This run uses the ASAP7 PDK with modified .lib files. The gates' delay, capacitance and power values were changed, so the results differ from those of the original ASAP7. The other PDK files (.lef, .gds, wire RC) are unchanged.

## src/rtl/gcd_client_pkg.sv

```systemverilog
// Shared definitions for the GCD client: FSM encoding and default parameter values.
package gcd_client_pkg;

    localparam int W_DEFAULT       = 16;
    localparam int MAX_OUT_DEFAULT = 4;
    localparam int TIMEOUT_DEFAULT = 1024;

    typedef enum logic [1:0] {
        ST_IDLE = 2'd0,
        ST_RUN  = 2'd1,
        ST_DONE = 2'd2
    } state_e;

endpackage

```

## src/rtl/gcd_client_opgen.sv

```systemverilog
// Operand generator: latches seeds at batch start and steps A by a_step on every accepted request.
module gcd_client_opgen #(
    parameter int W = gcd_client_pkg::W_DEFAULT
) (
    input  logic         clk,
    input  logic         reset,
    input  logic         load_i,
    input  logic         advance_i,
    input  logic [W-1:0] a0_i,
    input  logic [W-1:0] a_step_i,
    input  logic [W-1:0] b0_i,
    output logic [W-1:0] a_o,
    output logic [W-1:0] b_o
);

    logic [W-1:0] a_q, b_q, step_q;

    // NOTE: sequential state uses non-blocking assignments so every register sees pre-edge values.
    always_ff @(posedge clk or posedge reset) begin
        if (reset) begin
            a_q    <= '0;
            b_q    <= '0;
            step_q <= '0;
        end else if (load_i) begin
            a_q    <= a0_i;
            b_q    <= b0_i;
            step_q <= a_step_i;
        end else if (advance_i) begin
            a_q <= a_q + step_q;
        end
    end

    assign a_o = a_q;
    assign b_o = b_q;

endmodule

```

## src/rtl/gcd_client.sv

```systemverilog
// GCD coprocessor client: issues a batch of generated operand pairs, keeps up to MAX_OUT in flight,
// accumulates returned results into a checksum and flags an error if responses stall too long.
module gcd_client
    import gcd_client_pkg::*;
#(
    parameter int W       = W_DEFAULT,
    parameter int MAX_OUT = MAX_OUT_DEFAULT,
    parameter int TIMEOUT = TIMEOUT_DEFAULT
) (
    input  logic         clk,
    input  logic         reset,
    input  logic         start,
    input  logic [7:0]   count,
    input  logic [W-1:0] a0,
    input  logic [W-1:0] a_step,
    input  logic [W-1:0] b0,
    output logic         operands_val,
    output logic [W-1:0] operands_bits_A,
    output logic [W-1:0] operands_bits_B,
    input  logic         operands_rdy,
    input  logic         result_val,
    input  logic [W-1:0] result_bits,
    output logic         result_rdy,
    output logic         busy,
    output logic         done,
    output logic         error,
    output logic [W-1:0] checksum,
    output logic [7:0]   result_count
);

    localparam int OW = $clog2(MAX_OUT + 1);
    localparam int TW = $clog2(TIMEOUT + 1);
    localparam logic [OW-1:0] MAX_OUT_V = OW'(MAX_OUT);
    localparam logic [TW-1:0] TIMEOUT_V = TW'(TIMEOUT);

    state_e        state_q, state_d;
    logic [7:0]    count_q, count_d;
    logic [7:0]    issued_q, issued_d;
    logic [7:0]    received_q, received_d;
    logic [OW-1:0] outstanding_q, outstanding_d;
    logic [TW-1:0] timer_q, timer_d;
    logic [W-1:0]  checksum_q, checksum_d;
    logic          error_q, error_d;
    logic          operands_val_q, result_rdy_q, busy_q, done_q;

    logic req_fire, rsp_fire, load;

    assign req_fire = operands_val_q & operands_rdy;
    assign rsp_fire = result_val & result_rdy_q;
    assign load     = (state_q == ST_IDLE) & start;

    gcd_client_opgen #(.W(W)) u_opgen (
        .clk       (clk),
        .reset     (reset),
        .load_i    (load),
        .advance_i (req_fire),
        .a0_i      (a0),
        .a_step_i  (a_step),
        .b0_i      (b0),
        .a_o       (operands_bits_A),
        .b_o       (operands_bits_B)
    );

    // NOTE: every next-state variable gets a default first so no latches are inferred.
    always_comb begin
        state_d       = state_q;
        count_d       = count_q;
        issued_d      = issued_q;
        received_d    = received_q;
        outstanding_d = outstanding_q;
        timer_d       = timer_q;
        checksum_d    = checksum_q;
        error_d       = error_q;
        unique case (state_q)
            ST_IDLE: begin
                if (start) begin
                    count_d       = count;
                    issued_d      = '0;
                    received_d    = '0;
                    outstanding_d = '0;
                    timer_d       = '0;
                    checksum_d    = '0;
                    error_d       = 1'b0;
                    state_d       = (count == 8'd0) ? ST_DONE : ST_RUN;
                end
            end
            ST_RUN: begin
                if (req_fire) issued_d = issued_q + 8'd1;
                if (rsp_fire) begin
                    checksum_d = checksum_q + result_bits;
                    received_d = received_q + 8'd1;
                end
                unique case ({req_fire, rsp_fire})
                    2'b10:   outstanding_d = outstanding_q + OW'(1);
                    2'b01:   outstanding_d = outstanding_q - OW'(1);
                    default: outstanding_d = outstanding_q;
                endcase
                if (rsp_fire)                    timer_d = '0;
                else if (outstanding_q != '0)    timer_d = timer_q + TW'(1);
                if (rsp_fire && received_d == count_q) begin
                    state_d = ST_DONE;
                end else if (timer_d == TIMEOUT_V) begin
                    error_d = 1'b1;
                    state_d = ST_DONE;
                end
            end
            ST_DONE: state_d = ST_IDLE;
            default: state_d = ST_IDLE;
        endcase
    end

    // Outputs are registered from the next state so they change cleanly on the clock edge.
    always_ff @(posedge clk or posedge reset) begin
        if (reset) begin
            state_q        <= ST_IDLE;
            count_q        <= '0;
            issued_q       <= '0;
            received_q     <= '0;
            outstanding_q  <= '0;
            timer_q        <= '0;
            checksum_q     <= '0;
            error_q        <= 1'b0;
            operands_val_q <= 1'b0;
            result_rdy_q   <= 1'b0;
            busy_q         <= 1'b0;
            done_q         <= 1'b0;
        end else begin
            state_q        <= state_d;
            count_q        <= count_d;
            issued_q       <= issued_d;
            received_q     <= received_d;
            outstanding_q  <= outstanding_d;
            timer_q        <= timer_d;
            checksum_q     <= checksum_d;
            error_q        <= error_d;
            operands_val_q <= (state_d == ST_RUN) && (issued_d < count_d) && (outstanding_d < MAX_OUT_V);
            result_rdy_q   <= (state_d == ST_RUN);
            busy_q         <= (state_d != ST_IDLE);
            done_q         <= (state_d == ST_DONE);
        end
    end

    assign operands_val = operands_val_q;
    assign result_rdy   = result_rdy_q;
    assign busy         = busy_q;
    assign done         = done_q;
    assign error        = error_q;
    assign checksum     = checksum_q;
    assign result_count = received_q;

endmodule

```

## config.mk

```make
export PLATFORM = asap7
export DESIGN_NAME = gcd_client
export DESIGN_NICKNAME = d
export VERILOG_FILES = /design/src/rtl/gcd_client_pkg.sv /design/src/rtl/gcd_client_opgen.sv /design/src/rtl/gcd_client.sv
export SDC_FILE = /design/constraint.sdc
export NUM_CORES = 1
export LEC_CHECK = 0
export BUFFER_PORTS_ARGS = -buffer_cell BUFx4_ASAP7_75t_R
export CORE_ASPECT_RATIO = 0.5
export CORE_UTILIZATION = 35
export CORNER = TC
export CTS_CLUSTER_DIAMETER = 30
export DETAILED_ROUTE_END_ITERATION = 10
export GPL_TIMING_DRIVEN = 0
export PLACE_DENSITY_LB_ADDON = 0.1
export SETUP_SLACK_MARGIN = 20.0
export SYNTH_ARGS = -nofsm -noshare
export SYNTH_HDL_FRONTEND = slang
export SYNTH_HIERARCHICAL = 1
export SYNTH_MINIMUM_KEEP_SIZE = 0
export SYNTH_SLANG_ARGS = --single-unit
export TC_NLDM_LIB_FILES = /design/modified/asap7sc7p5t_AO_RVT_TT_nldm_211120.lib /design/modified/asap7sc7p5t_INVBUF_RVT_TT_nldm_220122.lib /design/modified/asap7sc7p5t_OA_RVT_TT_nldm_211120.lib /design/modified/asap7sc7p5t_SIMPLE_RVT_TT_nldm_211120.lib /design/modified/asap7sc7p5t_SEQ_RVT_TT_nldm_220123.lib
```

## constraint.sdc

```tcl
# times in ps, capacitances in fF
create_clock -name clk -period 380 [get_ports clk]
set_input_delay 19 -clock clk [delete_from_list [all_inputs] [get_ports clk]]
set_output_delay 19 -clock clk [all_outputs]
set_load 3 [all_outputs]
```

## asap7_excerpts/config.mk

```make
# Excerpt of asap7/config.mk
# The design's config.mk overrides what is set with ?=.
export DONT_USE_CELLS          = *x1p*_ASAP7* *xp*_ASAP7*
export DONT_USE_CELLS          += SDF* ICG*
export PLACE_DENSITY ?= 0.60
export MIN_ROUTING_LAYER       ?= M2
export MIN_CLK_ROUTING_LAYER   ?= M4
export MAX_ROUTING_LAYER       ?= M7
```

## asap7_excerpts/tech.lef

```lef
# Excerpt of asap7/lef/asap7_tech_1x_201209.lef
LAYER M2
  TYPE ROUTING ;
  DIRECTION HORIZONTAL ;
  WIDTH 0.018 ;
  PITCH 0.045 0.036 ;
END M2
LAYER M3
  TYPE ROUTING ;
  DIRECTION VERTICAL ;
  PITCH 0.036 ;
  WIDTH 0.018 ;
END M3
LAYER M4
  TYPE ROUTING ;
  DIRECTION HORIZONTAL ;
  PITCH 0.048 ;
  WIDTH 0.024 ;
END M4
LAYER M5
  TYPE ROUTING ;
  DIRECTION VERTICAL ;
  PITCH 0.048 ;
  WIDTH 0.024 ;
END M5
LAYER M6
  TYPE ROUTING ;
  DIRECTION HORIZONTAL ;
  PITCH 0.064 ;
  WIDTH 0.032 ;
END M6
LAYER M7
  TYPE ROUTING ;
  DIRECTION VERTICAL ;
  PITCH 0.064 ;
  WIDTH 0.032 ;
  TYPE ROUTING ;
  DIRECTION VERTICAL ;
END M7
# Excerpt of asap7/lef/asap7sc7p5t_28_R_1x_220121a.lef
SITE asap7sc7p5t
  CLASS CORE ;
  SIZE 0.054 BY 0.270 ;
END asap7sc7p5t
```

## asap7_excerpts/setRC.tcl

```tcl
# Excerpt of asap7/setRC.tcl
# kohm/um and fF/um, for estimates until the routed wires are extracted.
set_layer_rc -layer M2 -resistance 4.62311E-02 -capacitance 1.84542E-01
set_layer_rc -layer M3 -resistance 3.63251E-02 -capacitance 1.53955E-01
set_layer_rc -layer M4 -resistance 2.03083E-02 -capacitance 1.89434E-01
set_layer_rc -layer M5 -resistance 1.93005E-02 -capacitance 1.71593E-01
set_layer_rc -layer M6 -resistance 1.18619E-02 -capacitance 1.76146E-01
set_layer_rc -layer M7 -resistance 1.25311E-02 -capacitance 1.47030E-01
set_wire_rc -signal -resistance 3.23151E-02 -capacitance 1.73323E-01
set_wire_rc -clock -resistance 5.13971E-02 -capacitance 1.44549E-01
```

## asap7_excerpts/modified/cells.lib

```liberty
/* Modified .lib (not the original ASAP7 values) */
/* Excerpt of the modified library that the flow read. It holds, for a selection of cell families,
   the type with the most instances after synthesis of run 1. Some cells of the worst setup path
   after synthesis of run 1 are included. Some of that path's arcs have their delay table, with only
   the index points near the path's slews and loads. Of an arc's conditions, only those that set its
   delay on the path are kept. The other tables are samples, cut to their first index points. Units
   and nominal conditions, the same in each file, are given once. Everything else is left out. */
/* /design/modified/asap7sc7p5t_AO_RVT_TT_nldm_211120.lib (modified) */
library (asap7sc7p5t_AO_RVT_TT_nldm_211120) {
  delay_model : table_lookup;
  capacitive_load_unit (1,ff);
  leakage_power_unit : "1pW";
  time_unit : "1ps";
  voltage_unit : "1V";
  nom_voltage : 0.7;
  lu_table_template (delay_template_7x7_x1) {
    variable_1 : input_net_transition;
    variable_2 : total_output_net_capacitance;
  }
  cell (AO21x1_ASAP7_75t_R) {
    area : 0.08748;
    leakage_power () {
      value : 133.466;
    }
    pin (Y) {
      direction : output;
      function : "(A1 * A2) + (B)";
      timing () {
        related_pin : "A1";
        timing_sense : positive_unate;
        timing_type : combinational;
        cell_fall (delay_template_7x7_x1) {
          index_1 ("10, 20, 40, 80");
          index_2 ("0.72, 1.44, 2.88, 5.76");
          values ( \
            "15.453, 17.6734, 21.5197, 28.581", \
            "17.8319, 20.0438, 23.8922, 30.9659", \
            "21.8413, 24.1285, 28.0292, 35.1288", \
            "27.3205, 29.7046, 33.67, 40.8518" \
          );
        }
      }
    }
    pin (A1) {
      direction : input;
      capacitance : 0.611627;
      rise_capacitance : 0.611627;
      fall_capacitance : 0.602227;
    }
    pin (A2) {
      direction : input;
      capacitance : 0.627022;
      rise_capacitance : 0.627022;
      fall_capacitance : 0.626571;
    }
    pin (B) {
      direction : input;
      capacitance : 0.627811;
      rise_capacitance : 0.620961;
      fall_capacitance : 0.627811;
    }
  }
}
/* /design/modified/asap7sc7p5t_INVBUF_RVT_TT_nldm_220122.lib (modified) */
library (asap7sc7p5t_INVBUF_RVT_TT_nldm_211120) {
  lu_table_template (delay_template_7x7_x1) {
    variable_1 : input_net_transition;
    variable_2 : total_output_net_capacitance;
  }
  cell (BUFx2_ASAP7_75t_R) {
    area : 0.0729;
    leakage_power () {
      value : 128.24;
    }
    pin (Y) {
      direction : output;
      function : "A";
      timing () {
        related_pin : "A";
        timing_sense : positive_unate;
        timing_type : combinational;
        cell_rise (delay_template_7x7_x1) {
          index_1 ("5, 10");
          index_2 ("1.44, 2.88");
          values ( \
            "13.0257, 15.576", \
            "14.393, 16.8897" \
          );
        }
      }
    }
    pin (A) {
      direction : input;
      capacitance : 0.42208;
      rise_capacitance : 0.42208;
      fall_capacitance : 0.422042;
    }
  }
  cell (INVx1_ASAP7_75t_R) {
    area : 0.04374;
    leakage_power () {
      value : 58.8326;
    }
    pin (Y) {
      direction : output;
      function : "!A";
      timing () {
        related_pin : "A";
        timing_sense : negative_unate;
        timing_type : combinational;
        cell_fall (delay_template_7x7_x1) {
          index_1 ("20, 40, 80, 160");
          index_2 ("0.72, 1.44, 2.88, 5.76");
          values ( \
            "6.4679, 8.55955, 11.7771, 17.7261", \
            "8.49216, 11.4065, 15.7332, 22.4314", \
            "11.1088, 15.1795, 21.2458, 30.1712", \
            "14.4118, 19.9929, 28.3939, 40.7861" \
          );
        }
      }
    }
    pin (A) {
      direction : input;
      capacitance : 0.564134;
      rise_capacitance : 0.564134;
      fall_capacitance : 0.563879;
    }
  }
}
/* /design/modified/asap7sc7p5t_OA_RVT_TT_nldm_211120.lib (modified) */
library (asap7sc7p5t_OA_RVT_TT_nldm_211120) {
  lu_table_template (delay_template_7x7_x1) {
    variable_1 : input_net_transition;
    variable_2 : total_output_net_capacitance;
  }
  power_lut_template (power_template_7x7_x1) {
    variable_1 : input_transition_time;
    variable_2 : total_output_net_capacitance;
  }
  cell (OA21x2_ASAP7_75t_R) {
    area : 0.10206;
    leakage_power () {
      value : 128.032;
    }
    pin (Y) {
      direction : output;
      function : "(A1 * B) + (A2 * B)";
      timing () {
        related_pin : "A1";
        timing_sense : positive_unate;
        timing_type : combinational;
        cell_rise (delay_template_7x7_x1) {
          index_1 ("5, 10, 20");
          index_2 ("1.44, 2.88, 5.76");
          values ( \
            "13.883, 16.3104, 20.5234", \
            "14.8841, 17.3098, 21.5176", \
            "17.0628, 19.4517, 23.6669" \
          );
        }
      }
      internal_power () {
        related_pin : "B";
        when : "(!A1 * A2)";
        rise_power (power_template_7x7_x1) {
          index_1 ("5, 10");
          index_2 ("1.44, 2.88");
          values ( \
            "0.180214, 0.188922", \
            "0.176372, 0.184818" \
          );
        }
      }
    }
    pin (A1) {
      direction : input;
      capacitance : 0.63234;
      rise_capacitance : 0.623745;
      fall_capacitance : 0.63234;
    }
    pin (A2) {
      direction : input;
      capacitance : 0.666776;
      rise_capacitance : 0.665673;
      fall_capacitance : 0.666776;
    }
    pin (B) {
      direction : input;
      capacitance : 0.652826;
      rise_capacitance : 0.652826;
      fall_capacitance : 0.644227;
    }
  }
}
/* /design/modified/asap7sc7p5t_SIMPLE_RVT_TT_nldm_211120.lib (modified) */
library (asap7sc7p5t_SIMPLE_RVT_TT_nldm_211120) {
  lu_table_template (delay_template_7x7_x1) {
    variable_1 : input_net_transition;
    variable_2 : total_output_net_capacitance;
  }
  power_lut_template (power_template_7x7_x1) {
    variable_1 : input_transition_time;
    variable_2 : total_output_net_capacitance;
  }
  cell (AND2x2_ASAP7_75t_R) {
    area : 0.08748;
    leakage_power () {
      value : 116.833;
    }
    pin (Y) {
      direction : output;
      function : "(A * B)";
      timing () {
        related_pin : "A";
        timing_sense : positive_unate;
        timing_type : combinational;
        cell_rise (delay_template_7x7_x1) {
          index_1 ("5, 10");
          index_2 ("1.44, 2.88, 5.76");
          values ( \
            "14.52, 17.1975, 21.8493", \
            "15.4251, 18.0945, 22.7643" \
          );
        }
      }
    }
    pin (A) {
      direction : input;
      capacitance : 0.531659;
      rise_capacitance : 0.531659;
      fall_capacitance : 0.517113;
    }
    pin (B) {
      direction : input;
      capacitance : 0.578954;
      rise_capacitance : 0.578627;
      fall_capacitance : 0.578954;
    }
  }
  cell (FAx1_ASAP7_75t_R) {
    area : 0.20412;
    pin (CON) {
      direction : output;
      function : "(!A * !B) + (!A * !CI) + (!B * !CI)";
      timing () {
        related_pin : "CI";
        timing_sense : negative_unate;
        timing_type : combinational;
        when : "(A * !B)";
        cell_fall (delay_template_7x7_x1) {
          index_1 ("20, 40, 80");
          index_2 ("0.72, 1.44, 2.88");
          values ( \
            "16.4302, 20.1832, 27.5704", \
            "21.2642, 25.8206, 33.2025", \
            "27.7761, 33.7111, 43.5466" \
          );
        }
      }
    }
    pin (SN) {
      direction : output;
      function : "(A * B * !CI) + (A * !B * CI) + (!A * B * CI) + (!A * !B * !CI)";
    }
    pin (A) {
      direction : input;
      capacitance : 1.66253;
      rise_capacitance : 1.65919;
      fall_capacitance : 1.66253;
    }
    pin (B) {
      direction : input;
      capacitance : 1.81701;
      rise_capacitance : 1.81623;
      fall_capacitance : 1.81701;
    }
    pin (CI) {
      direction : input;
      capacitance : 1.35996;
      rise_capacitance : 1.35799;
      fall_capacitance : 1.35996;
    }
  }
  cell (MAJx2_ASAP7_75t_R) {
    area : 0.13122;
    leakage_power () {
      value : 239.902;
    }
    pin (Y) {
      direction : output;
      function : "(A * B) + (A * C) + (B * C)";
    }
    pin (A) {
      direction : input;
      capacitance : 0.543832;
      rise_capacitance : 0.543501;
      fall_capacitance : 0.543832;
    }
    pin (B) {
      direction : input;
      capacitance : 1.02622;
      rise_capacitance : 1.01808;
      fall_capacitance : 1.02622;
    }
    pin (C) {
      direction : input;
      capacitance : 0.872699;
      rise_capacitance : 0.872699;
      fall_capacitance : 0.871942;
    }
  }
  cell (NAND2x1_ASAP7_75t_R) {
    area : 0.08748;
    leakage_power () {
      value : 124.08;
    }
    pin (Y) {
      direction : output;
      function : "(!A) + (!B)";
      timing () {
        related_pin : "A";
        timing_sense : negative_unate;
        timing_type : combinational;
        cell_rise (delay_template_7x7_x1) {
          index_1 ("20, 40, 80");
          index_2 ("0.72, 1.44");
          values ( \
            "15.4357, 18.3794", \
            "20.9049, 24.8139", \
            "28.6074, 34.1505" \
          );
        }
      }
      internal_power () {
        related_pin : "B";
        rise_power (power_template_7x7_x1) {
          index_1 ("5, 10");
          index_2 ("0.72, 1.44, 2.88");
          values ( \
            "0.24043, 0.249994, 0.25774", \
            "0.230971, 0.238464, 0.247132" \
          );
        }
      }
    }
    pin (A) {
      direction : input;
      capacitance : 0.881263;
      rise_capacitance : 0.881263;
      fall_capacitance : 0.849034;
    }
    pin (B) {
      direction : input;
      capacitance : 0.881395;
      rise_capacitance : 0.88007;
      fall_capacitance : 0.881395;
    }
  }
  cell (NOR2x1_ASAP7_75t_R) {
    area : 0.08748;
    leakage_power () {
      value : 76.3184;
    }
    pin (Y) {
      direction : output;
      function : "(!A * !B)";
      timing () {
        related_pin : "A";
        timing_sense : negative_unate;
        timing_type : combinational;
        cell_rise (delay_template_7x7_x1) {
          index_1 ("5, 10");
          index_2 ("0.72, 1.44, 2.88");
          values ( \
            "6.83716, 8.90402, 12.9758", \
            "7.94484, 10.028, 14.1209" \
          );
        }
      }
    }
    pin (A) {
      direction : input;
      capacitance : 1.1015;
      rise_capacitance : 1.06012;
      fall_capacitance : 1.1015;
    }
    pin (B) {
      direction : input;
      capacitance : 1.1189;
      rise_capacitance : 1.1189;
      fall_capacitance : 1.11618;
    }
  }
  cell (OR3x1_ASAP7_75t_R) {
    area : 0.08748;
    leakage_power () {
      value : 128.422;
    }
    pin (Y) {
      direction : output;
      function : "(A) + (B) + (C)";
      timing () {
        related_pin : "A";
        timing_sense : positive_unate;
        timing_type : combinational;
        cell_rise (delay_template_7x7_x1) {
          index_1 ("5, 10, 20");
          index_2 ("0.72, 1.44, 2.88");
          values ( \
            "11.7081, 14.4012, 19.519", \
            "13.1828, 15.8707, 20.9966", \
            "15.7128, 18.4072, 23.5388" \
          );
        }
      }
    }
    pin (A) {
      direction : input;
      capacitance : 0.579679;
      rise_capacitance : 0.579679;
      fall_capacitance : 0.577624;
    }
    pin (B) {
      direction : input;
      capacitance : 0.542001;
      rise_capacitance : 0.530908;
      fall_capacitance : 0.542001;
    }
    pin (C) {
      direction : input;
      capacitance : 0.542281;
      rise_capacitance : 0.530154;
      fall_capacitance : 0.542281;
    }
  }
  cell (TIEHIx1_ASAP7_75t_R) {
    area : 0.04374;
    leakage_power () {
      value : 1.17496;
    }
    pin (H) {
      direction : output;
      function : "1";
    }
  }
  cell (XNOR2x2_ASAP7_75t_R) {
    area : 0.16038;
    leakage_power () {
      value : 170.307;
    }
    pin (Y) {
      direction : output;
      function : "(A * B) + (!A * !B)";
    }
    pin (A) {
      direction : input;
      capacitance : 0.807304;
      rise_capacitance : 0.803766;
      fall_capacitance : 0.807304;
    }
    pin (B) {
      direction : input;
      capacitance : 0.780489;
      rise_capacitance : 0.780489;
      fall_capacitance : 0.693689;
    }
  }
  cell (XOR2x2_ASAP7_75t_R) {
    area : 0.16038;
    pin (Y) {
      direction : output;
      function : "(A * !B) + (!A * B)";
      timing () {
        related_pin : "B";
        timing_sense : negative_unate;
        timing_type : combinational;
        when : "A";
        cell_rise (delay_template_7x7_x1) {
          index_1 ("5, 10");
          index_2 ("1.44, 2.88, 5.76");
          values ( \
            "30.2571, 33.7821, 39.8412", \
            "31.8757, 35.4009, 41.4365" \
          );
        }
      }
    }
    pin (A) {
      direction : input;
      capacitance : 0.764295;
      rise_capacitance : 0.696492;
      fall_capacitance : 0.764295;
    }
    pin (B) {
      direction : input;
      capacitance : 0.806786;
      rise_capacitance : 0.806786;
      fall_capacitance : 0.8004;
    }
  }
}
/* /design/modified/asap7sc7p5t_SEQ_RVT_TT_nldm_220123.lib (modified) */
library (asap7sc7p5t_SEQ_RVT_TT_nldm_220123) {
  lu_table_template (delay_template_7x7) {
    variable_1 : input_net_transition;
    variable_2 : total_output_net_capacitance;
  }
  power_lut_template (passive_power_template_7x1) {
    variable_1 : input_transition_time;
  }
  cell (DFFASRHQNx1_ASAP7_75t_R) {
    area : 0.37908;
    leakage_power () {
      value : 305.868;
    }
    pin (QN) {
      direction : output;
      function : "IQN";
      timing () {
        related_pin : "CLK";
        timing_sense : non_unate;
        timing_type : rising_edge;
        cell_rise (delay_template_7x7) {
          index_1 ("5, 10");
          index_2 ("0.72, 1.44");
          values ( \
            "43.0802, 47.437", \
            "44.529, 48.8843" \
          );
        }
      }
    }
    pin (CLK) {
      direction : input;
      capacitance : 0.449012;
      rise_capacitance : 0.449012;
      fall_capacitance : 0.447263;
      internal_power () {
        when : "(!D * !RESETN * !SETN * !QN)";
        rise_power (passive_power_template_7x1) {
          index_1 ("5, 10, 20");
          values ( \
            "0.333767, 0.330135, 0.324035" \
          );
        }
      }
    }
    pin (D) {
      direction : input;
      capacitance : 0.544829;
      rise_capacitance : 0.544829;
      fall_capacitance : 0.541992;
    }
    pin (RESETN) {
      direction : input;
      capacitance : 0.717596;
      rise_capacitance : 0.717596;
      fall_capacitance : 0.715204;
    }
    pin (SETN) {
      direction : input;
      capacitance : 1.04707;
      rise_capacitance : 1.04492;
      fall_capacitance : 1.04707;
    }
    ff (IQN,IQNN) {
      clear : "!SETN";
      clocked_on : "CLK";
      next_state : "!D";
      preset : "!RESETN";
    }
  }
}
```

(results with the modified .lib)
Word level (Yosys, flattened, before mapping). Cells that the tools add are included.

Shifts and indexed selects: 0. Muxes and demuxes: 31. Add/sub/neg operators: 7. $mul: 0. Divide/modulo/power cells: 0. Reduce and logical (&&, ||, !) cells: 12. Eq/ne operators: 11. Bitwise gates (word level): 3. Magnitude comparators: 2.

Operator list (number): two-way mux 16 bit (4); two-way mux 8 bit (7); two-way mux 11 bit (4); adder 16 bit (2); one-hot mux 16 bit (2 select lines) (1); one-hot mux 8 bit (2 select lines) (2); one-hot mux 11 bit (2 select lines) (1); adder 8 x 1 -> 8 bit (second input constant) (2); one-hot mux 3 bit (2 select lines) (2); adder 11 x 1 -> 11 bit (second input constant) (1); == test 11 bit (second input constant) (1); == test 8 bit (1); zero test 8 bit (1); < comparator 8 bit (1); two-way mux 2 bit (4); inequality test 2 bit (second input constant) (4); == test 2 x 1 -> 1 bit (second input constant) (3); nonzero test 2 bit (3); == test 2 bit (second input constant) (2); one-hot mux 2 bit (2 select lines) (1); AND reduction 4 bit (1); adder 3 x 1 -> 3 bit (second input constant) (1); bitwise AND 1 bit (3); logical AND 1 bit (3); other kinds (9) (11).

Bits of input ports: 77. Logic and storage cells: 81. Bits in read-only memories: 0. Flip-flop bits (word level): 109. Bits in writable memories: 0. Memories kept: 0. Latch bits: 0. Output and inout port bits: 61.

Longest topological paths before layout. Gate-level depths: netlist of run 1.

Depth after elaboration: 11. Depth in mapped cells: 13. Mapped depth without buffers: 13.

Cells and area by module. The synthesis of run 1 kept the hierarchy.

Modules (own cells, without submodules): gcd_client (area an instance 63.204 µm², seq. area each 22.366 µm², instances 1, cells each 478); gcd_client_opgen (area an instance 53.232 µm², seq. area each 18.196 µm², instances 1, cells each 397).

Least setup slack after synthesis of run 1. No wires, ideal clock.

Path type: register -> register. Start point: reg checksum_q[0], in the netlist checksum[0]. End point: reg checksum_q[15], in the netlist checksum[15]. Path slack: 41.8 ps. Clock period less this slack: 338.2 ps. Stages on the path, launching flop included: 14. Setup time: 15.7 ps. Arrival time: 322.5 ps. Buffers on the path: 0. Data required time: 364.3 ps. Cells stage by stage: DFFASRHQNx1 > INVx1 > NAND2x1 > FAx1 > FAx1 > INVx1 > MAJx2 > MAJx2 > AO21x1 > MAJx2 > AO32x1 > AO21x1 > XOR2x2 > AO22x1.

Cells in the longest elaborated chain, start to end: 3.

Ends and longest elaborated chain: start: declaration (line gcd_client.sv:42) `logic [W-1:0] checksum_q, checksum_d;`; start signal: assignment (line gcd_client.sv:134) `checksum_q <= checksum_d;`; adder 16 bit (line gcd_client.sv:90) `checksum_d = checksum_q + result_bits;`; two-way mux 16 bit (line gcd_client.sv:89) `if (rsp_fire) begin`; one-hot mux 16 bit (2 select lines) (line gcd_client.sv:74) `unique case (state_q)`.

Every way passes these cells. The select of a mux whose other input is x is not followed. A chain may end at the register's enable or synchronous reset.

Worst setup path after layout of run 1. Ends and elaborated chain as after synthesis.

Use of the excerpt's cells after synthesis of run 1.
Instances and area: INVx1 (number 115, total area 5.030 µm²); DFFASRHQNx1 (number 107, total area 40.562 µm²); NAND2x1 (number 78, total area 6.823 µm²); OA21x2 (number 59, total area 6.022 µm²); AO21x1 (number 59, total area 5.161 µm²); BUFx2 (number 48, total area 3.499 µm²); OR3x1 (number 41, total area 3.587 µm²); XNOR2x2 (number 36, total area 5.774 µm²); AND2x2 (number 31, total area 2.712 µm²); MAJx2 (number 24, total area 3.149 µm²); NOR2x1 (number 20, total area 1.750 µm²); XOR2x2 (number 18, total area 2.887 µm²); FAx1 (number 3, total area 0.612 µm²); TIEHIx1 (number 2, total area 0.087 µm²); other types (32) (number 234, total area 28.781 µm²); all cells (number 875, total area 116.436 µm²).

Cell delays on the worst setup path before layout of run 1. No wires, ideal clock.

Path type: register -> register. Clock arrival at the launching flip-flop: 0.0 ps.

Arc by arc: DFFASRHQNx1 (pins CLK to QN, transitions rise to rise, input slew 0.0 ps, fanout 2, load 1.22 fF, arc delay 44.6 ps); INVx1 (pins A to Y, transitions rise to fall, input slew 20.2 ps, fanout 3, load 4.45 fF, arc delay 15.1 ps); NAND2x1 (pins A to Y, transitions fall to rise, input slew 21.0 ps, fanout 1, load 1.36 fF, arc delay 18.4 ps); FAx1 (pins CI to CON, transitions rise to fall, input slew 20.5 ps, fanout 2, load 1.92 fF, arc delay 22.8 ps); FAx1 (pins CI to CON, transitions fall to rise, input slew 34.0 ps, fanout 2, load 1.37 fF, arc delay 28.7 ps); INVx1 (pins A to Y, transitions rise to fall, input slew 41.5 ps, fanout 1, load 0.87 fF, arc delay 9.2 ps); MAJx2 (pins C to Y, transitions fall to fall, input slew 10.0 ps, fanout 1, load 0.87 fF, arc delay 23.8 ps); MAJx2 (pins C to Y, transitions fall to fall, input slew 9.0 ps, fanout 3, load 2.01 fF, arc delay 26.0 ps); AO21x1 (pins A1 to Y, transitions fall to fall, input slew 12.5 ps, fanout 2, load 1.67 fF, arc delay 18.9 ps); MAJx2 (pins C to Y, transitions fall to fall, input slew 11.7 ps, fanout 2, load 1.18 fF, arc delay 24.9 ps); AO32x1 (pins A1 to Y, transitions fall to fall, input slew 10.1 ps, fanout 4, load 3.28 fF, arc delay 28.0 ps); AO21x1 (pins A1 to Y, transitions fall to fall, input slew 20.7 ps, fanout 1, load 0.80 fF, arc delay 18.2 ps); XOR2x2 (pins B to Y, transitions fall to rise, input slew 7.7 ps, fanout 1, load 0.41 fF, arc delay 28.6 ps); AO22x1 (pins A1 to Y, transitions rise to rise, input slew 7.8 ps, fanout 1, load 0.54 fF, arc delay 15.4 ps).

Arrival time: 322.5 ps. Data required time: 364.3 ps. Path slack: 41.8 ps.

(results with the modified .lib)
==> qor.csv, run 1 <==
stage,metric,value,unit
pwr,vdd_ir_drop_max,4.17,mV
setup_path,critPathBufInv,2,
sta,fin_crit,347,ps
placed_design,place_congestion,0.543,
global_route,grt_pass1_vias,8590,
global_route,grt_max_degree,49,
placed_design,placed_cells,1233,
clock_network,cts_tree,built,
global_route,m3_usage,16.1,%
sta,holdWs,2.38,ps
yosys,ys_seq_area_share,34.8,%
run,maxCapViolCount,0,
floorplan,core.rowCount,47,
final_layout,final_nets,1260,
placed_design,port_buffers,134,
sta,relSlewSlack,62.6,%
drt,drc,0,
global_route,grt_overflow,0,
drt,drt_iter0_markers,208,
yosys,synth_area_per_cell,0.133,sq um
setup_path,cp_slowest_stage_delay,49,ps
pwr,p_leak,107,nW
clock_network,cts_max_path_buffers,2,
hold_path,hp-class,in2reg,
global_route,grt-busiest-layer,M2,
hold_path,hold_start,a0[15],
pwr,power_density,18900,nW/um^2
placed_design,dp_hpwl,2.03,mm
sta,finalSetupTns,0,ps
sta,setup_viol,0,
global_route,grt_use_m2,18.4,%
yosys,synthCells,875,
global_route,m4_usage,2.41,%
pwr,total_power,2.75,mW
setup_path,cpLargestDelayFamily,adder cells,
clock_network,clkSlewWorstSetupHoldPaths,20,ps
yosys,syn_area,116,sq um
floorplan,io_pins,138,
final_layout,area_delta_synth_final,25.2,%
sta,fin_skew,4.98,ps
drt,drtAntennaViolNets,0,
final_layout,num-fill-cells,1750,
drt,wl_per_cell,2.06,microns
floorplan,core_region_area,327,sq um
final_layout,n_antenna_cell,0,
sta,worst_slack,32.7,ps
final_layout,final_cell_mix,"BUFx4, INVx1, DFFASRHQNx1, TIEHIx1, BUFx2",
final_layout,final-instance-count-excl-fill,1303,
sta,worst_pin_slew,120,ps
final_layout,design_area,146,sq um
final_layout,final_util,44.6,%
setup_path,crit_path_top_delay_cell,DFFASRHQNx1,
sta,hold_viol,0,
floorplan,start_util,35.6,%
final_layout,drive_above_1_share,41.9,%
setup_path,worstRegToRegCells,13,
drt,wirelength,2.69,mm
setup_path,reg2reg_setup_slack,33,ps
setup_path,cp-start-kind,flop,
final_layout,final_common_cell,BUFx4,
outcome,status,"complete, no violations",
floorplan,die_h,14.9,microns
clock_network,clkLatencyLatePin,45,ps
floorplan,die_area,414,sq um
setup_path,crit_top_cell,MAJx2,
yosys,yosys_register_bits,107,
setup_path,critical_path.cell_chain,INVx1 -> NAND2x1 -> FAx1 -> FAx1 -> INVx1 -> MAJx2 -> MAJx2 -> AO21x1 -> MAJx2 -> AO32x1 -> AO21x1 -> XOR2x2 -> AO22x1,
hold_path,whs_path_depth,3,
placed_design,dp_slack,34.2,ps
yosys,yosys_warnings,33,
placed_design,place_area,138,sq um
drt,num_vias,8860,
global_route,track_usage,8.02,%
global_route,grt_pass1_wl,4.28,mm
clock_network,h-tree-depth,3,
sta,grt_setup_unrepaired,no,
hold_path,holdPathEnd,u_opgen/a_o[15]$_DFFE_PP0P_,
drt,drtPass1Iterations,4,
setup_path,cp_max_fo,4,
sta,fmaxAchievable,2880,MHz
setup_path,worstReg2RegStart,checksum[0]$_DFFE_PP0P_,
setup_path,end_kind,flop,
yosys,ys_types,46,
setup_path,cp.arrival,376,ps
sta,fin_crit_sh,91.4,%
setup_path,crit_required,408,ps
setup_path,r2r_end,checksum[15]$_DFFE_PP0P_,
clock_network,cts_buffers,9,
floorplan,die_w,27.8,microns
drt,via_per_inst,6.80,
clock_network,cts_sinks,107,
clock_network,cts-root-buf,BUFx8,
setup_path,critical_path_class,reg2reg,
sta,maxSlewViolCount,0,
## layout make-up
class | instances | area (sq um) | area share (%)
Inverter | 116 | 5.10 | 3.50
Tap cell | 118 | 3.44 | 2.36
Multi-Input combinational cell | 584 | 65.1 | 44.7
Sequential cell | 107 | 40.6 | 27.8
Timing Repair Buffer | 189 | 18.4 | 12.6
Buffer | 66 | 5.58 | 3.83
Clock inverter | 6 | 1.04 | 0.710
Tie cell | 107 | 4.68 | 3.21
Clock buffer | 10 | 1.90 | 1.30
## cells in the mapped netlist (all sizes together)
| cell type | n | share of area (%) |
|---|---|---|
| FA | 3 | 0.53 |
| OA222 | 2 | 0.30 |
| AND5 | 1 | 0.10 |
| AO222 | 2 | 0.30 |
| AO221 | 6 | 0.75 |
| DFFASRHQN | 107 | 35 |
| OR3 | 41 | 3.1 |
| AND3 | 30 | 2.3 |
| AND2 | 31 | 2.3 |
| AO211 | 6 | 1.2 |
| AO32 | 13 | 1.3 |
| NAND3 | 5 | 0.69 |
| OA211 | 16 | 1.6 |
| OR4 | 14 | 1.2 |
| OA21 | 59 | 5.2 |
| NOR3 | 3 | 0.41 |
| NAND2 | 78 | 5.9 |
| OAI22 | 8 | 1.0 |
| TIEHI | 2 | 0.075 |
| OA22 | 2 | 0.25 |
| AND4 | 13 | 1.2 |
| AOI221 | 1 | 0.18 |
| AO31 | 3 | 0.60 |
| AOI211 | 6 | 0.90 |
| OR2 | 22 | 1.7 |
| BUF | 66 | 4.8 |
| OR5 | 7 | 0.70 |
| MAJ | 24 | 2.7 |
| XOR2 | 26 | 3.7 |
| OAI21 | 26 | 2.6 |
| XNOR2 | 42 | 5.9 |
| INV | 116 | 4.4 |
| AO22 | 6 | 0.68 |
| AOI21 | 9 | 0.90 |
| AO21 | 59 | 4.4 |
| NOR2 | 20 | 1.5 |
## worst min-delay path: stages
cell and delay (ps):
BUFx4 17, OA21x2 15, AND3x1 11
## cells by family after synthesis
logic type	share of synthesized area (%)
AND/OR/NAND/NOR	21.0
AO/OA/AOI/OAI	22.2
buffers and inverters	9.17
flip-flops	34.8
XOR/XNOR	9.54
adder cells (fa/ha/maj)	3.23
other	0.0751
## routing by layer
layer	vias to the layer above	wire length [microns]
M6	0	0
M4	110	157
M5	0	95
M3	389	1320
M2	4938	1110
M1	3423	-
M7	-	0
## repair_timing
action                     4_1_cts  5_1_grt
setup endpoints to repair        0        1
hold endpoints to repair        62        1
hold buffers                    48        1
gates resized for setup          0        0
setup buffers                    0        3
## how the worst max path moves through the flow
stage / from / endpoint / slack, ps / depth (start not counted)
global route: checksum[0]$_DFFE_PP0P_ / checksum[15]$_DFFE_PP0P_ / 20 / 13
floorplan: checksum[0]$_DFFE_PP0P_ / checksum[15]$_DFFE_PP0P_ / 42 / 13
global placement: checksum[0]$_DFFE_PP0P_ / checksum[15]$_DFFE_PP0P_ / 34 / 13
detailed placement: checksum[0]$_DFFE_PP0P_ / checksum[15]$_DFFE_PP0P_ / 34 / 13
CTS: checksum[0]$_DFFE_PP0P_ / checksum[15]$_DFFE_PP0P_ / 29 / 13
finish: checksum[0]$_DFFE_PP0P_ / checksum[15]$_DFFE_PP0P_ / 33 / 13
## sequential cells by signal (all words and copies together), names as in the netlist, 3 cells and up
name            flops
timer_q            11
u_opgen/step_q     16
checksum           16
u_opgen/b_o        16
result_count        8
outstanding_q       3
u_opgen/a_o        16
count_q             8
issued_q            8
## power by group
part / internal, mW / switching, mW / total (mW)
clock: 0.0916 / 0.127 / 0.219
sequential: 0.653 / 0.105 / 0.758
combinational: 0.903 / 0.873 / 1.78
Note: power is estimated with default switching activity, not from simulation.
==> run 2, diff against run 1 <==
--- a/config.mk
+++ b/config.mk
@@ -16,7 +16,5 @@
 export SETUP_SLACK_MARGIN = 20.0
 export SYNTH_ARGS = -nofsm -noshare
 export SYNTH_HDL_FRONTEND = slang
-export SYNTH_HIERARCHICAL = 1
-export SYNTH_MINIMUM_KEEP_SIZE = 0
 export SYNTH_SLANG_ARGS = --single-unit
 export TC_NLDM_LIB_FILES = /design/modified/asap7sc7p5t_AO_RVT_TT_nldm_211120.lib /design/modified/asap7sc7p5t_INVBUF_RVT_TT_nldm_220122.lib /design/modified/asap7sc7p5t_OA_RVT_TT_nldm_211120.lib /design/modified/asap7sc7p5t_SIMPLE_RVT_TT_nldm_211120.lib /design/modified/asap7sc7p5t_SEQ_RVT_TT_nldm_220123.lib
==> constraint.sdc (replaced) <==
# times in ps, capacitances in fF
create_clock -name clk -period 380 [get_ports clk]
set_input_delay 19 -clock clk [delete_from_list [all_inputs] [get_ports clk]]
set_output_delay 19 -clock clk [all_outputs]
set_load 10 [all_outputs]
(results with the modified .lib)
==> qor.csv, run 2 <==
stage,metric,value,unit,change
pwr,p_clk_share,7.2,%,-0.7 points
placed_design,place_congestion,0.547,,+0.79%
clock_network,cts_tree,built,,
clock_network,clkLatencyLatePin,43,ps,-2 ps
clock_network,cts-root-buf,BUFx8,,
sta,fin_skew,3.04,ps,-1.94 ps
sta,worst_pin_slew,148,ps,+27.9 ps
final_layout,drive_above_1_share,44.7,%,+2.8 points
drt,drtPass1Iterations,3,,-1
final_layout,final_cell_mix,"BUFx4, DFFASRHQNx1, TIEHIx1, INVx1, BUFx2",,
floorplan,io_pins,138,,unchanged
yosys,synth_top_area_share,37.6,%,+2.7 points
final_layout,area_delta_synth_final,24.9,%,
sta,setup_viol,0,,unchanged
setup_path,critical_path_class,reg2reg,,
sta,relSlewSlack,53.9,%,-8.7 points
pwr,power_frac_comb,65.1,%,+0.6 points
floorplan,start_util,35.8,%,+0.21 points
hold_path,hp-class,in2async,,
sta,finalSetupTns,0,ps,unchanged
pwr,switchingPower,1.17,mW,+5.9%
sta,fmaxAchievable,2780,MHz,-3.5%
yosys,synth_top_area_cell,DFFASRHQNx1,,
yosys,synth_area_per_cell,0.134,sq um,+0.50%
clock_network,cts_max_path_buffers,2,,unchanged
global_route,grt_pass1_wl,3.99,mm,-6.7%
placed_design,dp_slack,12.5,ps,-21.7 ps
drt,drt_iter0_markers,182,,-13%
yosys,synth.area.top_cells,"DFFASRHQNx1, XNOR2x2, OA21x2",,
floorplan,die_h,14.4,microns,-3.2%
placed_design,dp_hpwl,1.94,mm,-4.3%
clock_network,h-tree-depth,3,,unchanged
drt,wl_per_cell,2.17,microns,+5.3%
floorplan,die_area,387,sq um,-6.6%
setup_path,cp.arrival,390,ps,+14 ps
pwr,p_leak,100,nW,-6.8%
sta,fin_crit_sh,94.7,%,+3.3 points
setup_path,crit_path_top_delay_cell,DFFASRHQNx1,,
sta,worst_slack,20.0,ps,-12.7 ps
yosys,synthArstFlopShare,100,%,unchanged
setup_path,end_kind,flop,,
final_layout,final_nets,1180,,-6.3%
pwr,vdd_ir_drop_max,4.49,mV,+7.7%
sta,grt_setup_unrepaired,yes,,
yosys,syn_area,108,sq um,-7.3%
drt,via_per_inst,6.96,,+2.3%
pwr,power_density,20500,nW/um^2,+8.6%
yosys,synthCells,807,,-7.8%
final_layout,final_util,44.8,%,+0.16 points
yosys,yosys_register_bits,107,,unchanged
clock_network,cts_buffers,9,,unchanged
global_route,track_usage,8.13,%,+0.11 points
yosys,ys_seq_area_share,37.6,%,+2.7 points
sta,maxSlewViolCount,0,,unchanged
clock_network,cts_sinks,107,,unchanged
final_layout,final_common_cell,BUFx4,,
setup_path,crit_required,410,ps,about the same
yosys,ys_types,44,,-4.3%
outcome,status,"complete, no violations",,
drt,wirelength,2.59,mm,-3.5%
clock_network,clkSlewWorstSetupHoldPaths,16,ps,-3 ps
pwr,p_sw_share,42.3,%,+2.2 points
drt,drc,0,,unchanged
pwr,internal_power,1.59,mW,-3.2%
global_route,grt_overflow,0,,unchanged
pwr,power_frac_seq,27.7,%,+0.2 points
setup_path,cpLargestDelayFamily,compound AO/OA/AOI/OAI gates,,
yosys,synth_ff_type,DFFASRHQNx1,,
global_route,grt_pass1_vias,7725,,-10%
floorplan,core_region_area,301,sq um,-7.9%
yosys,netlist_top_cells_count,"DFFASRHQNx1, INVx1, AO21x1, OA21x2, XNOR2x2",,
sta,hold_viol,0,,unchanged
floorplan,core.rowCount,45,,-4.3%
setup_path,cp_slowest_stage_delay,60,ps,+11 ps
setup_path,critPathBufInv,1,,-1
yosys,yosys_warnings,1,,-97%
setup_path,cp-start-kind,flop,,
setup_path,critical_path.cell_chain,OA211x2 -> OR3x1 -> INVx1 -> FAx1 -> MAJx2 -> OA21x2 -> OR3x1 -> OA211x2 -> OA22x2 -> XNOR2x2 -> NOR2x1 -> XNOR2x2 -> AO21x1,,
sta,fin_crit,360,ps,+12.7 ps
drt,num_vias,8306,,-6.3%
final_layout,n_antenna_cell,0,,unchanged
run,maxCapViolCount,0,,unchanged
drt,drtAntennaViolNets,0,,unchanged
floorplan,die_w,26.8,microns,-3.5%
pwr,total_power,2.76,mW,+0.42%
yosys,yosysMostFrequentCell,DFFASRHQNx1,,
setup_path,cp_max_fo,4,,unchanged
clock_network,post_cts_resized,0,,unchanged
placed_design,port_buffers,136,,+1.5%
global_route,grt_max_degree,46,,-6.1%
==> run 2: cell count changes in the layout (fill, tap and decap cells not counted), sizes merged, moves of 11 or more <==
cell,previous run,this run
NAND2,78,43
BUF,265,239
XOR2,26,9
XNOR2,42,53
OR2,22,37
OR3,41,26
==> run 2: layout make-up <==
type / instances / area, sq um
fillers: 1598 / 166
multi-input cells: 538 / 58.6
flip-flops and latches: 107 / 40.6
repair buffers: 175 / 17.4
inverters: 108 / 4.77
tie cells: 107 / 4.68
plain buffers: 53 / 3.98
well taps: 90 / 2.62
clock buffers: 11 / 1.82
clock inverters: 5 / 0.394
==> run 2: power groups by stage <==
| stage | Clock, mW | Combinational, mW | Sequential, mW |
|---|---|---|---|
| 3_5_place_dp | 0 | 1.77 | 0.780 |
| 6_report | 0.198 | 1.80 | 0.767 |
| 5_1_grt | 0.213 | 1.87 | 0.777 |
| 3_3_place_gp | 0 | 1.76 | 0.780 |
| 4_1_cts | 0.204 | 1.79 | 0.768 |
| 2_1_floorplan | 0 | 1.51 | 0.761 |
==> run 2: through the flow <==
stage          hold slack [ps]  cell area [sq um]  std cells
2_1_floorplan             20.0                113        913
3_3_place_gp              38.8                129       1139
3_5_place_dp              39.0                130       1141
4_1_cts                   3.17                134       1188
5_1_grt                   3.16                135       1194
6_report                  5.02                135       1194
==> run 2: cells by family (layout without fill, tap and decap cells) <==
family	Yosys count	in the layout	synth area share, %
buffers and inverters	161	352	8.09
adder cells (fa/ha/maj)	19	19	2.58
other	1	107	0.0405
AO/OA/AOI/OAI	211	211	21.4
XOR/XNOR	62	62	9.21
flip-flops	107	107	37.6
AND/OR/NAND/NOR	246	246	21.1
==> run 2: layer usage <==
metal	share of wire, %	vias to the layer above	wire length [microns]	global-route usage [%]
M7	0	-	0	0
M6	0	0	0	0
M3	47	379	1210	15.5
M2	43	4633	1110	19.2
M4	5.6	125	144	2.20
M5	4.8	0	125	2.78
M1	-	3169	-	-
==> run 2: worst paths after layout <==
| path | from | end | slack (ps) | cells past startpoint |
|---|---|---|---|---|
| max | u_opgen.step_q[1]$_DFFE_PP0P_ | u_opgen.a_o[14]$_DFFE_PP0P_ | 20 | 13 |
| min | reset | u_opgen.b_o[9]$_DFFE_PP0P_ | 5 | 3 |
| max reg2reg | u_opgen.step_q[1]$_DFFE_PP0P_ | u_opgen.a_o[14]$_DFFE_PP0P_ | 20 | 13 |
| min reg2reg | checksum[2]$_DFFE_PP0P_ | checksum[2]$_DFFE_PP0P_ | 45 | 1 |
| max in group asynchronous | reset | count_q[3]$_DFF_PP0_ | 305 | 4 |
| min in group clk | a0[7] | u_opgen.a_o[7]$_DFFE_PP0P_ | 6 | 4 |
==> run 2: worst register-to-register path, stage by stage (launching register included) <==
cell and delay, ps:
DFFASRHQNx1 60, OA211x2 29, OR3x1 32, INVx1 11, FAx1 20, MAJx2 32
OA21x2 18, OR3x1 30, OA211x2 25, OA22x2 17, XNOR2x2 26, NOR2x1 7
XNOR2x2 28, AO21x1 13
==> run 2: repair_timing <==
action / CTS / global route
setup endpoints to repair: 1 / 3
setup buffers: 6 / 6
hold endpoints to repair: 31 / 0
hold buffers: 25 / 0
pin swaps: 3 / 8
==> run 3, diff against run 2 <==
--- a/config.mk
+++ b/config.mk
@@ -11,8 +11,9 @@
 export CORNER = TC
 export CTS_CLUSTER_DIAMETER = 30
 export DETAILED_ROUTE_END_ITERATION = 10
-export GPL_TIMING_DRIVEN = 0
+export GPL_TIMING_DRIVEN = 1
 export PLACE_DENSITY_LB_ADDON = 0.1
+export RECOVER_POWER = 50
 export SETUP_SLACK_MARGIN = 20.0
 export SYNTH_ARGS = -nofsm -noshare
 export SYNTH_HDL_FRONTEND = slang
(results with the modified .lib)
==> qor.csv, run 3 (synthesis gave the netlist of run 2 again) <==
stage,metric,value,unit,change
setup_path,r2r_end,u_opgen.a_o[14]$_DFFE_PP0P_,,
final_layout,drive_above_1_share,42.0,%,-2.7 points
drt,wl_per_cell,2.17,microns,about the same
sta,fin_crit,348,ps,-11.8 ps
setup_path,crit_required,407,ps,-3 ps
setup_path,critPathBufInv,1,,unchanged
clock_network,post_cts_resized,0,,unchanged
clock_network,cts_sinks,107,,unchanged
global_route,track_usage,7.83,%,-0.30 points
outcome,violations,capacitance limit,,
clock_network,h-tree-depth,3,,unchanged
clock_network,cts_buffers,9,,unchanged
final_layout,final-instance-count-excl-fill,1145,,-4.1%
hold_path,hp-class,in2reg,,
setup_path,worstRegToRegCells,13,,unchanged
hold_path,whs_path_depth,2,,
global_route,grt_overflow,0,,unchanged
setup_path,worstSetupPathDepth,13,,unchanged
floorplan,core_region_area,301,sq um,unchanged
sta,finalSetupTns,0,ps,unchanged
setup_path,cp_slowest_stage_delay,61,ps,about the same
setup_path,cpLargestDelayFamily,compound AO/OA/AOI/OAI gates,,
pwr,power_density,20800,nW/um^2,+1.6%
final_layout,final_cell_mix,"BUFx4, DFFASRHQNx1, TIEHIx1, INVx1, AO21x1",,
setup_path,startpoint,u_opgen.step_q[2]$_DFFE_PP0P_,,
floorplan,die_area,387,sq um,unchanged
final_layout,final_common_cell,BUFx4,,
placed_design,port_buffers,137,,+0.74%
sta,fin_crit_sh,91.6,%,-3.1 points
clock_network,clkLatencyLatePin,43,ps,about the same
final_layout,num-fill-cells,1628,,+1.9%
setup_path,cp-start-kind,flop,,
final_layout,final_nets,1131,,-4.2%
floorplan,die_w,26.8,microns,unchanged
placed_design,place_congestion,0.542,,-1.0%
floorplan,start_util,35.8,%,unchanged
clock_network,cts_max_path_buffers,2,,unchanged
setup_path,critical_path.cell_chain,OA222x2 -> OR3x1 -> INVx1 -> FAx1 -> MAJx2 -> OA21x2 -> OR3x1 -> OA211x2 -> OA22x2 -> XNOR2x2 -> NOR2x1 -> XNOR2x2 -> AO21x1,,
setup_path,reg2reg_setup_slack,32,ps,+12 ps
sta,fmaxAchievable,2870,MHz,+3.4%
drt,drtPass1Iterations,2,,-1
drt,drt_iter0_markers,152,,-16%
run,maxCapViolCount,1,,+1
sta,hold_viol,0,,unchanged
setup_path,crit_path_top_delay_cell,DFFASRHQNx1,,
setup_path,critical_path_class,reg2reg,,
sta,grt_setup_unrepaired,no,,
drt,drc,0,,unchanged
floorplan,die_h,14.4,microns,unchanged
setup_path,cp.arrival,375,ps,-14 ps
setup_path,endpoint,u_opgen.a_o[14]$_DFFE_PP0P_,,
placed_design,place_area,126,sq um,-2.6%
drt,via_per_inst,7.08,,+1.8%
clock_network,cts_tree,built,,
sta,fin_skew,3.49,ps,+0.454 ps
sta,worst_pin_slew,293,ps,+146 ps
setup_path,cp_max_fo,5,,+1
global_route,grt_pass1_vias,7646,,-1.0%
final_layout,n_antenna_cell,0,,unchanged
floorplan,core.rowCount,45,,unchanged
placed_design,dp_hpwl,1.82,mm,-6.4%
drt,num_vias,8110,,-2.4%
outcome,status,finished with violations,,
drt,drtAntennaViolNets,0,,unchanged
placed_design,placed_cells,1099,,-3.7%
sta,holdWs,3.61,ps,-1.41 ps
clock_network,clkSlewWorstSetupHoldPaths,15,ps,about the same
final_layout,final_util,43.2,%,-1.6 points
setup_path,worstReg2RegStart,u_opgen.step_q[2]$_DFFE_PP0P_,,
final_layout,area_delta_synth_final,20.4,%,
pwr,p_leak,93.2,nW,-6.9%
drt,wirelength,2.49,mm,-4.0%
sta,maxSlewViolCount,0,,unchanged
global_route,grt_pass1_wl,3.89,mm,-2.4%
pwr,vdd_ir_drop_max,4.03,mV,-10%
floorplan,io_pins,138,,unchanged
global_route,grt_max_degree,51,,+11%
sta,setup_viol,0,,unchanged
clock_network,cts-root-buf,BUFx8,,
sta,relSlewSlack,8.30,%,-46 points
setup_path,end_kind,flop,,
final_layout,design_area,130,sq um,-3.6%
run 3: cell types whose count changed in the layout (fill, tap and decap cells not counted):
cell and change:
INVx4 +1, BUFx2 -21, INVx1 +1, BUFx16f -2, BUFx3 +2, INVx3 -2, INVx2 -1, BUFx4 -27
run 3: worst min path at each step:
stage / start / endpoint / slack (ps)
6_report: count[3] / count_q[3]$_DFF_PP0_ / 4
5_1_grt: count[3] / count_q[3]$_DFF_PP0_ / 0.8
4_1_cts: count[3] / count_q[3]$_DFF_PP0_ / 0.2
3_5_place_dp: a0[8] / u_opgen.a_o[8]$_DFFE_PP0P_ / 39
3_3_place_gp: a0[8] / u_opgen.a_o[8]$_DFFE_PP0P_ / 39
2_1_floorplan: a0[8] / u_opgen.a_o[8]$_DFFE_PP0P_ / 20
run 3: cell type report:
cell class              instances  area, sq um  area share, %
flip-flops and latches        107         40.6           31.2
tie cells                     107         4.68           3.60
clock buffers                  12         1.92           1.48
inverters                     108         4.75           3.66
repair buffers                179         16.5           12.7
well taps                      90         2.62           2.02
clock inverters                 4        0.335          0.258
multi-input cells             538         58.6           45.1
run 3: per-layer routing:
metal	wire, microns	vias to the layer above	GRT usage, %
M2	1030	4572	17.9
M7	0	-	0
M3	1210	344	15.5
M1	-	3071	-
M4	143	123	2.26
M5	107	0	2.50
M6	0	0	0
run 3: power by group:
part	switching (mW)	internal (mW)	leakage, nW	total (mW)
logic	0.892	0.803	70.6	1.69
clock network	0.117	0.0842	2.88	0.201
registers	0.152	0.659	19.7	0.811
run 3: stage by stage:
step	total power, mW	setup slack, ps
floorplan	2.28	22.8
global placement	2.52	23.8
detailed placement	2.52	20.2
CTS	2.73	20.4
global route	2.81	21.9
finish	2.71	31.8
run 3: timing repair:
action | CTS | global route
hold endpoints to repair | 23 | 0
setup buffers | 2 | 5
hold buffers | 23 | 0
endpoints found under the setup margin | 1 | 1
pin swaps | 0 | 2
